## config.mk

```make
export PLATFORM = ihp-sg13g2
export DESIGN_NAME = program_sequencer
export DESIGN_NICKNAME = d
export VERILOG_FILES = /design/src/rtl/program_sequencer_pkg.sv /design/src/rtl/program_sequencer_pc_counter.sv /design/src/rtl/program_sequencer.sv
export SDC_FILE = /design/constraint.sdc
export NUM_CORES = 1
export LEC_CHECK = 0
export ABC_AREA = 1
export BUFFER_PORTS_ARGS = -buffer_cell sg13g2_buf_2
export CAP_MARGIN = 30
export CORE_MARGIN = 22
export CORE_UTILIZATION = 50
export DETAILED_ROUTE_END_ITERATION = 8
export PLACE_DENSITY_LB_ADDON = 0.15
export SLEW_MARGIN = 20
export SYNTH_ARGS = -nofsm -noshare
export SYNTH_HDL_FRONTEND = slang
export SYNTH_HIERARCHICAL = 1
export SYNTH_SLANG_ARGS = --single-unit
```

## constraint.sdc

```tcl
create_clock -name Clock -period 1.5 [get_ports Clock]
set_clock_uncertainty 0.2 [all_clocks]
set_input_delay 0.225 -clock Clock [delete_from_list [all_inputs] [get_ports Clock]]
set_output_delay 0.225 -clock Clock [all_outputs]
set_load 0.02 [all_outputs]
```

## src/rtl/program_sequencer_pkg.sv

```systemverilog
// Shared state encoding and instruction-format constants for the program sequencer
// and its PC counter.
package program_sequencer_pkg;

    typedef enum logic [2:0] {
        StIdle,
        StFetch,
        StWait,
        StFetchImm,
        StWaitImm,
        StIssue,
        StExec,
        StFault
    } state_e;

    localparam int unsigned InstrW = 9;

    localparam logic [2:0] OpMv   = 3'b000;
    localparam logic [2:0] OpMvi  = 3'b001;
    localparam logic [2:0] OpSub  = 3'b011;
    localparam logic [2:0] OpMvnz = 3'b100;

    localparam int unsigned OpMsb = 8;
    localparam int unsigned OpLsb = 6;
    localparam int unsigned RxMsb = 5;
    localparam int unsigned RxLsb = 3;
    localparam int unsigned RyMsb = 2;
    localparam int unsigned RyLsb = 0;

    function automatic logic is_mvi(input logic [InstrW-1:0] instr);
        return instr[OpMsb:OpLsb] == OpMvi;
    endfunction

endpackage

```

## src/rtl/program_sequencer_pc_counter.sv

```systemverilog
// Program counter: synchronous active-low reset, parallel load, and a wrapping increment.
module pc_counter
    import program_sequencer_pkg::*;
#(
    parameter int unsigned ADDR_W = 7
) (
    input  logic              Clock,
    input  logic              Resetn,
    input  logic              load,
    input  logic              inc,
    input  logic [ADDR_W-1:0] load_val,
    output logic [ADDR_W-1:0] count
);

    always_ff @(posedge Clock) begin
        if (!Resetn) begin
            count <= '0;
        end else if (load) begin
            count <= load_val;
        end else if (inc) begin
            count <= count + ADDR_W'(1);
        end
    end

endmodule

```

## src/rtl/program_sequencer.sv

```systemverilog
// Instruction-stream sequencer: fetches instruction (and mvi immediate) words, drives DIN,
// pulses Run and waits for Done, with step/free-run/halt control and a watchdog.
module program_sequencer
    import program_sequencer_pkg::*;
#(
    parameter int unsigned ADDR_W  = 7,
    parameter int unsigned DATA_W  = 16,
    parameter int unsigned MEM_LAT = 1,
    parameter int unsigned TIMEOUT = 15
) (
    input  logic              Clock,
    input  logic              Resetn,
    input  logic              Go,
    input  logic              Step,
    input  logic              Halt,
    input  logic              PcLoad,
    input  logic [ADDR_W-1:0] PcIn,
    output logic              MemRd,
    output logic [ADDR_W-1:0] MemAddr,
    input  logic [DATA_W-1:0] MemData,
    output logic [DATA_W-1:0] DIN,
    output logic              Run,
    input  logic              Done,
    output logic              Busy,
    output logic              Fault,
    output logic [ADDR_W-1:0] Pc
);

    localparam int unsigned LatW = (MEM_LAT > 1) ? $clog2(MEM_LAT) : 1;
    localparam logic [LatW-1:0] LatLast = LatW'(MEM_LAT - 1);
    localparam int unsigned WdW = $clog2(TIMEOUT);
    // Trip on the last EXEC cycle so Fault rises TIMEOUT cycles after the Run cycle.
    localparam logic [WdW-1:0] WdLast = WdW'(TIMEOUT - 2);

    state_e             state_q;
    logic               free_q;
    logic [InstrW-1:0]  instr_q;
    logic [DATA_W-1:0]  imm_q;
    logic [LatW-1:0]    lat_q;
    logic [WdW-1:0]     wd_q;
    logic               pc_load;
    logic               pc_inc;

    assign pc_load = (state_q == StIdle) && PcLoad;
    assign pc_inc  = (state_q == StFetch) || (state_q == StFetchImm);

    pc_counter #(
        .ADDR_W (ADDR_W)
    ) u_pc (
        .Clock    (Clock),
        .Resetn   (Resetn),
        .load     (pc_load),
        .inc      (pc_inc),
        .load_val (PcIn),
        .count    (Pc)
    );

    always_ff @(posedge Clock) begin
        if (!Resetn) begin
            state_q <= StIdle;
            free_q  <= 1'b0;
            instr_q <= '0;
            imm_q   <= '0;
            lat_q   <= '0;
            wd_q    <= '0;
            MemRd   <= 1'b0;
            MemAddr <= '0;
            DIN     <= '0;
            Run     <= 1'b0;
            Busy    <= 1'b0;
            Fault   <= 1'b0;
        end else begin
            MemRd <= 1'b0;
            Run   <= 1'b0;
            case (state_q)
                StIdle: begin
                    if (!PcLoad && !Halt && (Go || Step)) begin
                        free_q  <= Go;
                        state_q <= StFetch;
                        MemRd   <= 1'b1;
                        MemAddr <= Pc;
                        Busy    <= 1'b1;
                    end
                end
                StFetch: begin
                    state_q <= StWait;
                    lat_q   <= '0;
                end
                StWait: begin
                    if (lat_q == LatLast) begin
                        instr_q <= MemData[InstrW-1:0];
                        if (is_mvi(MemData[InstrW-1:0])) begin
                            // PC already points past the opcode word.
                            state_q <= StFetchImm;
                            MemRd   <= 1'b1;
                            MemAddr <= Pc;
                        end else begin
                            state_q <= StIssue;
                            Run     <= 1'b1;
                            DIN     <= DATA_W'(MemData[InstrW-1:0]);
                        end
                    end else begin
                        lat_q <= lat_q + LatW'(1);
                    end
                end
                StFetchImm: begin
                    state_q <= StWaitImm;
                    lat_q   <= '0;
                end
                StWaitImm: begin
                    if (lat_q == LatLast) begin
                        imm_q   <= MemData;
                        state_q <= StIssue;
                        Run     <= 1'b1;
                        DIN     <= DATA_W'(instr_q);
                    end else begin
                        lat_q <= lat_q + LatW'(1);
                    end
                end
                StIssue: begin
                    state_q <= StExec;
                    wd_q    <= '0;
                    DIN     <= is_mvi(instr_q) ? imm_q : DATA_W'(instr_q);
                end
                StExec: begin
                    if (Done) begin
                        if (Halt || !free_q) begin
                            state_q <= StIdle;
                            Busy    <= 1'b0;
                        end else begin
                            state_q <= StFetch;
                            MemRd   <= 1'b1;
                            MemAddr <= Pc;
                        end
                    end else if (wd_q == WdLast) begin
                        state_q <= StFault;
                        Fault   <= 1'b1;
                        Busy    <= 1'b0;
                    end else begin
                        wd_q <= wd_q + WdW'(1);
                    end
                end
                StFault: begin
                    state_q <= StFault;
                end
                default: begin
                    state_q <= StIdle;
                    Busy    <= 1'b0;
                end
            endcase
        end
    end

endmodule

```

---- Word-level counts from Yosys, hierarchy flattened ----
Cells that the tools add are included.
operators by class
  add/sub/neg operators ................... 3
  equality and inequality tests ........... 21
  mux-type cells .......................... 41
  bitwise logic cells ..................... 2
  reductions and logical operators ........ 27
operators with widths
  kind                                                  count
  two-way mux 16 bit                                    4
  two-way mux 7 bit                                     7
  case mux 16 bit (3 select lines)                      1
  case mux 3 bit (8 select lines)                       1
  case mux 7 bit (3 select lines)                       1
  two-way mux 3 bit                                     6
  != test 2 bit (second input constant)                 8
  two-way mux 1 bit                                     14
  equality test 3 bit (second input constant)           4
  AND reduction 4 bit                                   3
  equality test 3 x 1 -> 1 bit (second input constant)  3
  two-way mux 4 bit                                     2
  case mux 4 bit (2 select lines)                       1
  nonzero test 2 bit                                    4
  adder 7 x 1 -> 7 bit (second input constant)          1
  equality test 3 x 2 -> 1 bit (second input constant)  2
  != test 3 bit (second input constant)                 2
  case mux 1 bit (2 select lines)                       3
  AND reduction 2 bit                                   3
  AND reduction 3 bit                                   2
  AND reduction 6 bit                                   1
  nonzero test 3 bit                                    2
  adder 4 x 1 -> 4 bit (second input constant)          1
  equality test 4 bit (second input constant)           1
  9 further kinds                                       17
word-level totals
  flip-flop bits (word level) ............. 68
  output and inout port bits .............. 34
  word-level logic and storage cells ...... 107

---- Longest topological paths before layout ----
Gate-level depths: netlist of run 1.
  word-level depth ........................ 5
  gate-level depth with buffers ........... 10

---- By module ----
Netlist of run 1, hierarchy kept.
by module, submodules not included
  module             times used  cells an instance  area an instance (um^2)  sequential area each (um^2)
  program_sequencer  1           356                5385.1                   2939.3
  pc_counter         1           50                 750.9                    342.9

---- Worst setup path before layout of run 1 ----
OpenSTA, ideal clock, no wires.
  path kind ............................... register -> register
  start ................................... register state_q[0]
  end ..................................... register MemAddr[0]
  library setup time ...................... 121 ps
  data arrival time ....................... 858 ps
  required time ........................... 1179 ps
  slack ................................... 321 ps
  stages on the path, launching flop included .. 9
  path buffers ............................ 1
  period minus slack after synthesis ...... 1179 ps
  path through ............................ dfrbpq_1 > inv_2 > nand3_1 > buf_2 > nor2_2 > nor2_2 > nand2_2 > nand2b_1 > nor2b_1
on the way
  word-level cells in the longest chain between the ends .. 3
  elaborated cells between the ends (all ways) .. 11
  those cells by class .................... eq/ne: 7; mux: 1; reduce/logical: 3
RTL lines
  what                                                   RTL line                  text
  start: declaration                                     program_sequencer.sv:35   state_e state_q;
  start signal: assignment                               program_sequencer.sv:60   state_q <= StIdle;
  start signal: assignment                               program_sequencer.sv:79   state_q <= StFetch;
  start signal: assignment                               program_sequencer.sv:86   state_q <= StWait;
  equality test 3 bit, or another cell as far along      program_sequencer.sv:75   case (state_q)
  != test 2 bit (no line), or another cell as far along  n/a
  AND reduction 6 bit (no line)                          n/a
  end signal: assignment                                 program_sequencer.sv:81   MemAddr <= Pc;
  end signal: assignment                                 program_sequencer.sv:96   MemAddr <= Pc;
  end signal: assignment                                 program_sequencer.sv:133  MemAddr <= Pc;
  end: declaration                                       program_sequencer.sv:19   output logic [ADDR_W-1:0] MemAddr,
Parallel ways exist; a longest one is shown, timed or not.
A chain may end at the register's enable or synchronous reset.

---- Worst setup path in the final report of run 1 ----
  start ................................... register state_q[0]
  end ..................................... register Fault
on the way
  word-level cells in the longest chain between the ends .. 2
RTL lines
  what                           RTL line                  text
  equality test 3 bit            program_sequencer.sv:75
  AND reduction 3 bit (no line)  n/a
  end signal: assignment         program_sequencer.sv:71   Fault <= 1'b0;
  end signal: assignment         program_sequencer.sv:137  Fault <= 1'b1;
  end: declaration               program_sequencer.sv:25   output logic Fault,
No other way between the ends.

==> reports/results.ini, run 1 <==
[outcome]
outcome = finished, violations left
violations = fanout limit

[power]
power.density_nw_per_um2 = 604
ir_drop_uv = 6550
power.switching_uw = 1050
p_comb_share_pct = 15.3
p_int_uw = 3860
pwr-share-seq_pct = 57.4
p_sw_share_pct = 21.4
pwr-share-clk_pct = 27.3
leakage_uw = 0.298

[grt]
gr-total-overflow = 0
grt_start_max_net_pins = 17
grt_first_pass_wirelength_um = 19100
antenna_found_initial = 0
first_global_vias = 3054
grt_usage_pct = 7.10

[cells_and_area]
nFillCells = 612
area_delta_synth_final_pct = 32.4
stdcell_area_um2 = 8130
drive_gt1_share_pct = 17.2
mostFrequentLayoutCells = tiehi, dfrbpq_1, inv_1
postLayoutCoreUtil_pct = 67.2
diodes = 0
layout_commonest_cell = tiehi
nNetsFinal = 622

[floorplan]
num_io_pins = 64
die_y_um = 155
core_um2 = 12100
nWellTaps = 0
fp.dieW_um = 155
start_util_pct = 50.7
placementRows = 29
dieArea_um2 = 24000

[clock_network]
cts_tree = done
ctsRootBufferMaster = buf_4
cts.sinks = 67
htree_levels = 4
cts_buffers = 17
max-clock-path-buffers = 2
cts_setup_buffers = 0
clock_latency_ns = 0.33
cts.clk_slew.worst_paths_ns = 0.03

[worst_setup_path]
cp_max_fo = 7
r2r_end = Fault
end_kind = flip-flop
worst_r2r_path_depth = 6
criticalPathCategory = reg2reg
r2r_start = state_q[0]
r2r_setup_slack_ns = 0.10
arrival_ns = 1.41
cp.required_ns = 1.51
critPathLaunchType = flip-flop

[worst_hold_path]
hold_path.startpoint = PcLoad
min_path_type = in2reg
min_path_cells = 6
min_to = Busy

[place]
io_buffers = 63
dp_hpwl_um = 9010
gp_congestion = 0.493
place_area_um2 = 7220

[yosys]
syn_inst = 406
ys_seq_area_share_pct = 53.5
synth_area_um2 = 6140
yosysUniqueCellTypes = 27
avgSynthCellArea_um2 = 15.1
yosys_warnings = 4
ys_ff_latch = 67

[sta]
maxSlewViolCount = 0
slew_headroom_pct = 89.6
min_period_ns = 1.40
drv_fanout = 1
rsz0062_at_grt = false
setup_viol = 0
fin_hold_ws_ns = 0.0401
tns_ns = 0
max_freq_ghz = 0.715
worst_pin_slew_ns = 0.260
hold_viol = 0
fin_crit_sh_pct = 93.3

[route]
drtAntennaViolNets = 0
drt_wl_total_um = 11900
wl_per_cell_um = 19.8
wl_metal3_um = 4830
vias = 3112
drc = 0
metal2_length_um = 6700
drt-initial-drc-count = 171
wl_metal4_um = 391
vias_per_cell = 5.16
first_pass_iters = 4

[flow_run]
max_cap_violations = 0

how the worst max path moves through the flow:
stage | from | end | depth (start not counted)
after floorplan | state_q[0] | MemAddr[0] | 8
after global placement | state_q[0] | u_pc/count[1] | 7
after detailed placement | state_q[0] | u_pc/count[1] | 7
after CTS | state_q[0] | Fault | 6
after global routing | state_q[2] | Fault | 5
final | state_q[0] | Fault | 6
final cells by class:
cell class	instances	area [um^2]	area share, %
clock buffers	17	392	4.82
clock inverters	13	70.8	0.871
inverters	56	312	3.84
multi-input cells	265	2350	28.9
flip-flops and latches	67	3280	40.4
tie cells	67	486	5.98
repair buffers	118	1230	15.2
Yosys cell counts (all sizes together):
| cell type | instances | share of area, % |
|---|---|---|
| o21ai | 45 | 6.7 |
| nor3 | 9 | 1.6 |
| buf | 16 | 3.0 |
| nor2 | 35 | 4.4 |
| nand3b | 4 | 0.83 |
| tiehi | 2 | 0.24 |
| xor2 | 1 | 0.24 |
| a22oi | 6 | 1.1 |
| nand3 | 25 | 3.7 |
| and3 | 1 | 0.21 |
| nand2b | 12 | 1.9 |
| nor2b | 10 | 1.5 |
| nand2 | 60 | 7.6 |
| nand4 | 1 | 0.18 |
| dfrbpq | 67 | 53 |
| a221oi | 1 | 0.24 |
| a21oi | 54 | 8.0 |
| a21o | 1 | 0.21 |
| inv | 56 | 5.1 |
critical path: stages, from the launching register on:
cell	delay [ns]
dfrbpq_2	0.22
inv_2	0.06
nand3_1	0.18
nor2_2	0.11
nand2b_1	0.07
a21oi_1	0.06
dlygate4sd3_1	0.37
metrics by stage:
step                instances  power [uW]  setup slack [ns]
floorplan                 471        3310             0.321
global placement          546        3530             0.176
detailed placement        546        3550             0.124
CTS                       603        4950            0.0413
global route              603        5120            0.0315
finish                    603        4910             0.101
metal layers:
layer	part of all wire (%)	track usage, %
Metal3	41	10.4
Metal5	0	0
Metal2	56	19.0
Metal4	3.3	0.0578
power by group through the flow:
stage          logic, uW  clock network [uW]  registers, uW
3_5_place_dp         705                   0           2850
5_1_grt              838                1450           2840
2_1_floorplan        424                   0           2890
6_report             749                1340           2820
4_1_cts              755                1370           2820
3_3_place_gp         693                   0           2840
sequential cells by signal (all words and copies together), names as in the netlist:
register and flops:
free_q 1, MemAddr 7, DIN 16, imm_q 16, Run 1, wd_q 4, u_pc/count 7, instr_q 9
Fault 1, Busy 1, state_q 3, MemRd 1
kinds of logic after synthesis:
group | share of synthesized area [%]
AO/OA/AOI/OAI | 16.1
XOR/XNOR | 0.237
buffers and inverters | 8.07
flip-flops | 53.5
other | 0.237
AND/OR/NAND/NOR | 21.8
what timing repair did:
action	in CTS	in global routing
hold endpoints to repair	46	0
setup endpoints to repair	0	1
gates resized for setup	0	2
hold buffers	27	0
No activity file was read; power rests on OpenSTA's default activity.
==> run 2, diff against run 1 <==
Settings changed: CORE_MARGIN 22 to unset, CORE_UTILIZATION 50 to 55, HOLD_SLACK_MARGIN set to 0.15.
==> run 2 against run 1 <==
Against the previous run:
- the run still ends with fanout limit unresolved
- global-route usage rose by 2.7 points
- design area rose by 9.5%
- clock-buffer cell count did not move
- combinational power rose by 26%
- cell count rose by 8.1%
- first-iteration DRC count rose by 67%
- critical path type is now in2reg
- highest routed layer unchanged
==> reports/results.ini, run 2 (synthesized netlist as in run 1, its figures left out) <==
[grt]
metal4_usage_pct = 0.684  ; +0.63 points
grt_usage_pct = 9.76  ; +2.7 points
grtUsagemetal2_pct = 26.9  ; +7.9 points
gr-total-overflow = 0  ; unchanged
top_usage_layer = Metal2
use_metal3_pct = 13.2  ; +2.8 points
first_global_vias = 3453  ; +13%
grt_start_max_net_pins = 17  ; unchanged
grt_first_pass_wirelength_um = 21800  ; +14%
antenna_found_initial = 0  ; unchanged

[power]
p_int_uw = 4010  ; +3.8%
p_comb_share_pct = 18.5  ; +3.2 points
p_sw_share_pct = 21.7  ; +0.28 points
pwr-share-clk_pct = 26.5  ; -0.8 points
leakage_uw = 0.186  ; -38%
power.switching_uw = 1110  ; +5.6%
power.density_nw_per_um2 = 575  ; -4.8%
pwr-share-seq_pct = 55.0  ; -2.4 points
ir_drop_uv = 8120  ; +24%

[cells_and_area]
nNetsFinal = 671  ; +7.9%
nFillCells = 404  ; -34%
reg_top3 = DIN (16), imm_q (16), instr_q (9)
area_delta_synth_final_pct = 45.0
final_cells = 652  ; +8.1%
diodes = 0  ; unchanged
stdcell_area_um2 = 8900  ; +9.5%
register_area_um2 = 3280  ; unchanged
multiInputGateArea_um2 = 2350  ; +0.15%
mostFrequentLayoutCells = dlygate4sd3_1, tiehi, buf_2
layout_commonest_cell = dlygate4sd3_1
drive_gt1_share_pct = 16.7  ; -0.53 points

[floorplan]
placementRows = 27  ; -6.9%
fp.dieW_um = 141  ; -9.1%
num_io_pins = 64  ; unchanged
dieArea_um2 = 19800  ; -17%
core_um2 = 10700  ; -11%
nWellTaps = 0  ; unchanged
start_util_pct = 57.2  ; +6.5 points
die_y_um = 141  ; -9.1%

[sta]
setup_viol = 0  ; unchanged
min_period_ns = 1.45  ; +0.0554 ns
hold_viol = 0  ; unchanged
max_freq_ghz = 0.687  ; -3.8%
worst_pin_slew_ns = 0.272  ; +0.0124 ns
fin_crit_sh_pct = 97.0  ; +3.7 points
drv_fanout = 1  ; unchanged
slew_headroom_pct = 89.2  ; -0.49 points
maxSlewViolCount = 0  ; unchanged

[worst_setup_path]
cp_max_fo = 8  ; +1
arrival_ns = 1.47  ; +0.06 ns
end_kind = flip-flop
criticalPathCategory = in2reg
critPathLaunchType = input port
cp.required_ns = 1.51  ; about the same

[flow_run]
max_cap_violations = 0  ; unchanged

[route]
wl_metal4_um = 855  ; +120%
vias = 3493  ; +12%
wl_per_cell_um = 20.8  ; +5.3%
drt_wl_total_um = 13600  ; +14%
drt-initial-drc-count = 285  ; +67%
vias_per_cell = 5.36  ; +3.8%
metal2_length_um = 7570  ; +13%
first_pass_iters = 4  ; unchanged
drtAntennaViolNets = 0  ; unchanged
drc = 0  ; unchanged
wl_metal3_um = 5140  ; +6.4%

[outcome]
violations = fanout limit
outcome = finished, violations left

[clock_network]
max-clock-path-buffers = 2  ; unchanged
cts_buffers = 17  ; unchanged
cts.clk_slew.worst_paths_ns = 0.03  ; about the same
clock_latency_ns = 0.33  ; about the same
ctsRootBufferMaster = buf_4
htree_levels = 4  ; unchanged
cts.sinks = 67  ; unchanged
cts_tree = done

[place]
place_inst = 547  ; +0.18%
place_area_um2 = 7210  ; about the same
gp_congestion = 0.497  ; +0.87%
io_buffers = 63  ; unchanged
dp_hpwl_um = 8720  ; -3.1%

[worst_hold_path]
min_path_type = reg2reg

run 2: cell count changes in the layout (fill, tap and decap cells not counted), sizes merged:
cell         before  now
dlygate4sd3      27   72
buf             108  112
run 2: area by class of cell:
type | instances | share of cell area [%]
Tie cell | 67 | 5.46
Multi-Input combinational cell | 265 | 26.4
Sequential cell | 67 | 36.9
Timing Repair Buffer | 167 | 22.5
Clock buffer | 17 | 4.40
Clock inverter | 13 | 0.795
Inverter | 56 | 3.51
run 2: per-stage QoR:
stage | setup TNS (ns) | utilization, % | hold slack, ns | worst slack [ns] | total power (uW)
after floorplan | 0 | - | 0.0657 | 0.321 | 3310
after global placement | 0 | 67.2 | 0.0765 | 0.174 | 3520
after detailed placement | 0 | 67.2 | 0.0793 | 0.126 | 3540
after CTS | 0 | 82.7 | 0.152 | 0.0365 | 5110
after global routing | -0.0198 | 82.9 | 0.177 | -0.0156 | 5350
final | 0 | 82.9 | 0.150 | 0.0452 | 5120
run 2: per-layer routing:
metal | vias up | share of wire [%]
Metal1 | 1795 | -
Metal2 | 1555 | 56
Metal5 | - | 0
Metal4 | 0 | 6.3
Metal3 | 143 | 38
run 2: worst paths after layout:
check                                   start             to  slack [ns]  cells past startpoint
worst max-delay path                   Resetn     instr_q[8]        0.05                      7
worst min-delay path            u_pc/count[1]  u_pc/count[1]        0.15                      2
worst max register to register     state_q[1]     instr_q[0]        0.06                      6
worst min register to register  u_pc/count[1]  u_pc/count[1]        0.15                      2
run 2: power groups by stage:
stage                     sequential (uW)  clock [uW]  combinational, uW
after floorplan                      2890           0                424
after global placement               2840           0                682
after detailed placement             2850           0                698
after CTS                            2810        1380                930
after global routing                 2830        1480               1040
final                                2810        1360                945
run 2: repair_timing:
| item | CTS | global route |
|---|---|---|
| resized for setup | 0 | 7 |
| setup buffers | 0 | 3 |
| endpoints found under the setup margin | 0 | 10 |
| endpoints found under the hold margin | 67 | 0 |
| hold buffers | 73 | 0 |
run 2: critical path, stage by stage:
cell	delay, ns
dlygate4sd3_1	0.35
buf_2	0.12
buf_4	0.14
buf_4	0.13
o21ai_1	0.05
a21oi_1	0.07
dlygate4sd3_1	0.39
==> run 3, diff against run 2 <==
Settings changed: CTS_BUF_LIST set to sg13g2_buf_8.
==> run 3 against run 2 <==
Against the previous run:
- register-to-register slack barely moved
- combinational power is 1% higher
- the flow still finishes with violations (fanout limit)
- power up 0.82%
- via count shrank 0.26%
- design area rose by 0.51%
- routed wire length up 1.8%
- sequential share of layout area is 0.19 points lower
- cell count rose by 0.61%
- critical path type unchanged
- setup slack lost 0.017 ns
- clock-buffer cell count is the same
- first-iteration DRC count is 4.2% lower
==> reports/results.ini, run 3 (synthesized netlist as in run 1, its figures left out) <==
[outcome]
outcome = finished, violations left
violations = fanout limit

[floorplan]
fp.dieW_um = 141  ; unchanged
num_io_pins = 64  ; unchanged
dieArea_um2 = 19800  ; unchanged
die_y_um = 141  ; unchanged
nWellTaps = 0  ; unchanged
start_util_pct = 57.2  ; unchanged
core_um2 = 10700  ; unchanged
placementRows = 27  ; unchanged

[route]
first_pass_iters = 4  ; unchanged
vias_per_cell = 5.31  ; -0.87%
drt-initial-drc-count = 273  ; -4.2%
vias = 3484  ; -0.26%
drc = 0  ; unchanged
drtAntennaViolNets = 0  ; unchanged
wl_per_cell_um = 21.1  ; +1.2%
drt_wl_total_um = 13800  ; +1.8%

[cells_and_area]
nFillCells = 381  ; -5.7%
mostFrequentLayoutCells = dlygate4sd3_1, buf_2, tiehi
diodes = 0  ; unchanged
area_delta_synth_final_pct = 45.7
reg_top3 = DIN (16), imm_q (16), instr_q (9)
final_cells = 656  ; +0.61%
drive_gt1_share_pct = 17.1  ; +0.36 points
layout_commonest_cell = dlygate4sd3_1
nNetsFinal = 675  ; +0.60%

[clock_network]
cts_buffers = 17  ; unchanged
ctsRootBufferMaster = buf_8
cts_tree = done
cts.sinks = 67  ; unchanged
clock_latency_ns = 0.23  ; -0.10 ns
htree_levels = 4  ; unchanged
cts.clk_slew.worst_paths_ns = 0.03  ; about the same
max-clock-path-buffers = 2  ; unchanged

[sta]
worst_pin_slew_ns = 0.299  ; +0.0270 ns
hold_viol = 0  ; unchanged
tns_ns = 0  ; unchanged
drv_fanout = 1  ; unchanged
setup_viol = 0  ; unchanged
max_freq_ghz = 0.679  ; -1.2%
slew_headroom_pct = 88.1  ; -1.1 points
fin_crit_sh_pct = 98.1  ; +1.2 points
min_period_ns = 1.47  ; +0.0174 ns
maxSlewViolCount = 0  ; unchanged

[grt]
grt_usage_pct = 9.74  ; -0.020 points
grt_first_pass_wirelength_um = 21800  ; -0.23%
grt_start_max_net_pins = 17  ; unchanged
use_metal3_pct = 13.6  ; +0.45 points
gr-total-overflow = 0  ; unchanged
antenna_found_initial = 0  ; unchanged
first_global_vias = 3480  ; +0.78%
metal4_usage_pct = 0.330  ; -0.35 points
top_usage_layer = Metal2
grtUsagemetal2_pct = 26.6  ; -0.33 points

[worst_setup_path]
r2r_end = instr_q[8]
r2r_start = state_q[0]
worst_r2r_path_depth = 6  ; unchanged
cp.required_ns = 1.41  ; -0.10 ns
cp_max_fo = 2  ; -6
r2r_setup_slack_ns = 0.05  ; about the same
arrival_ns = 1.38  ; -0.09 ns
criticalPathCategory = in2reg
critPathLaunchType = input port
end_kind = flip-flop

[worst_hold_path]
hold_path.startpoint = Resetn
min_path_type = in2reg
min_to = Busy
min_path_cells = 4  ; +2

[place]
io_buffers = 63  ; unchanged
gp_congestion = 0.497  ; unchanged
dp_hpwl_um = 8720  ; unchanged
place_inst = 547  ; unchanged

[flow_run]
max_cap_violations = 0  ; unchanged

[power]
ir_drop_uv = 4720  ; -42%
leakage_uw = 0.188  ; +1.3%
power.density_nw_per_um2 = 577  ; +0.30%

run 3: cell count changes in the layout (fill, tap and decap cells not counted):
cell,change
buf_2,+2
buf_1,+3
nand2_2,+1
nand2_1,-1
nor3_2,+1
nor3_1,-1
buf_8,+1
buf_4,-2
run 3: worst max-delay path, stage by stage:
cell and delay [ns]:
buf_2 0.06, inv_1 0.04, dlygate4sd3_1 0.37, nand2_1 0.08, nor2_2 0.09, a21oi_1 0.07, dlygate4sd3_1 0.39, nor2_1 0.05
run 3: area by class of cell:
class	instances	area (um^2)	share of cell area, %
repair buffers	171	2030	22.7
clock inverters	13	70.8	0.791
tie cells	67	486	5.44
flip-flops and latches	67	3280	36.7
inverters	56	312	3.49
multi-input cells	265	2360	26.4
clock buffers	17	401	4.48
run 3: how the worst max path moves through the flow:
stage,from,end,slack (ns),cells after the start
after floorplan,state_q[0],MemAddr[0],0.32,8
after global placement,state_q[0],u_pc/count[1],0.17,7
after detailed placement,state_q[0],u_pc/count[1],0.13,7
after CTS,MemData[7],MemAddr[2],0.02,9
after global routing,state_q[0],instr_q[8],-0.01,6
final,Halt,Busy,0.03,8
run 3: per-layer routing:
metal	routed length, um	up-vias
Metal1	-	1802
Metal2	7650	1545
Metal3	5340	137
Metal4	819	0
Metal5	0	-
run 3: power by group:
| group | switching [uW] | internal (uW) |
|---|---|---|
| sequential | 92.6 | 2730 |
| combinational | 496 | 461 |
| clock | 533 | 849 |
run 3: repair_timing:
action                                  4_1_cts  5_1_grt
gates resized for setup                       0        9
hold buffers                                 72        0
hold endpoints to repair                     59        0
setup buffers                                 0        7
endpoints found under the setup margin        0       26
run 3: stage by stage:
| step | utilization (%) | worst slack (ns) | hold WS [ns] | total power [uW] | area, um^2 |
|---|---|---|---|---|---|
| 2_1_floorplan | - | 0.321 | 0.0657 | 3310 | 6610 |
| 3_3_place_gp | 67.2 | 0.174 | 0.0765 | 3520 | 7210 |
| 3_5_place_dp | 67.2 | 0.126 | 0.0793 | 3540 | 7210 |
| 4_1_cts | 82.6 | 0.0154 | 0.150 | 5130 | 8860 |
| 5_1_grt | 83.4 | -0.0139 | 0.159 | 5380 | 8940 |
| 6_report | 83.4 | 0.0278 | 0.144 | 5160 | 8940 |
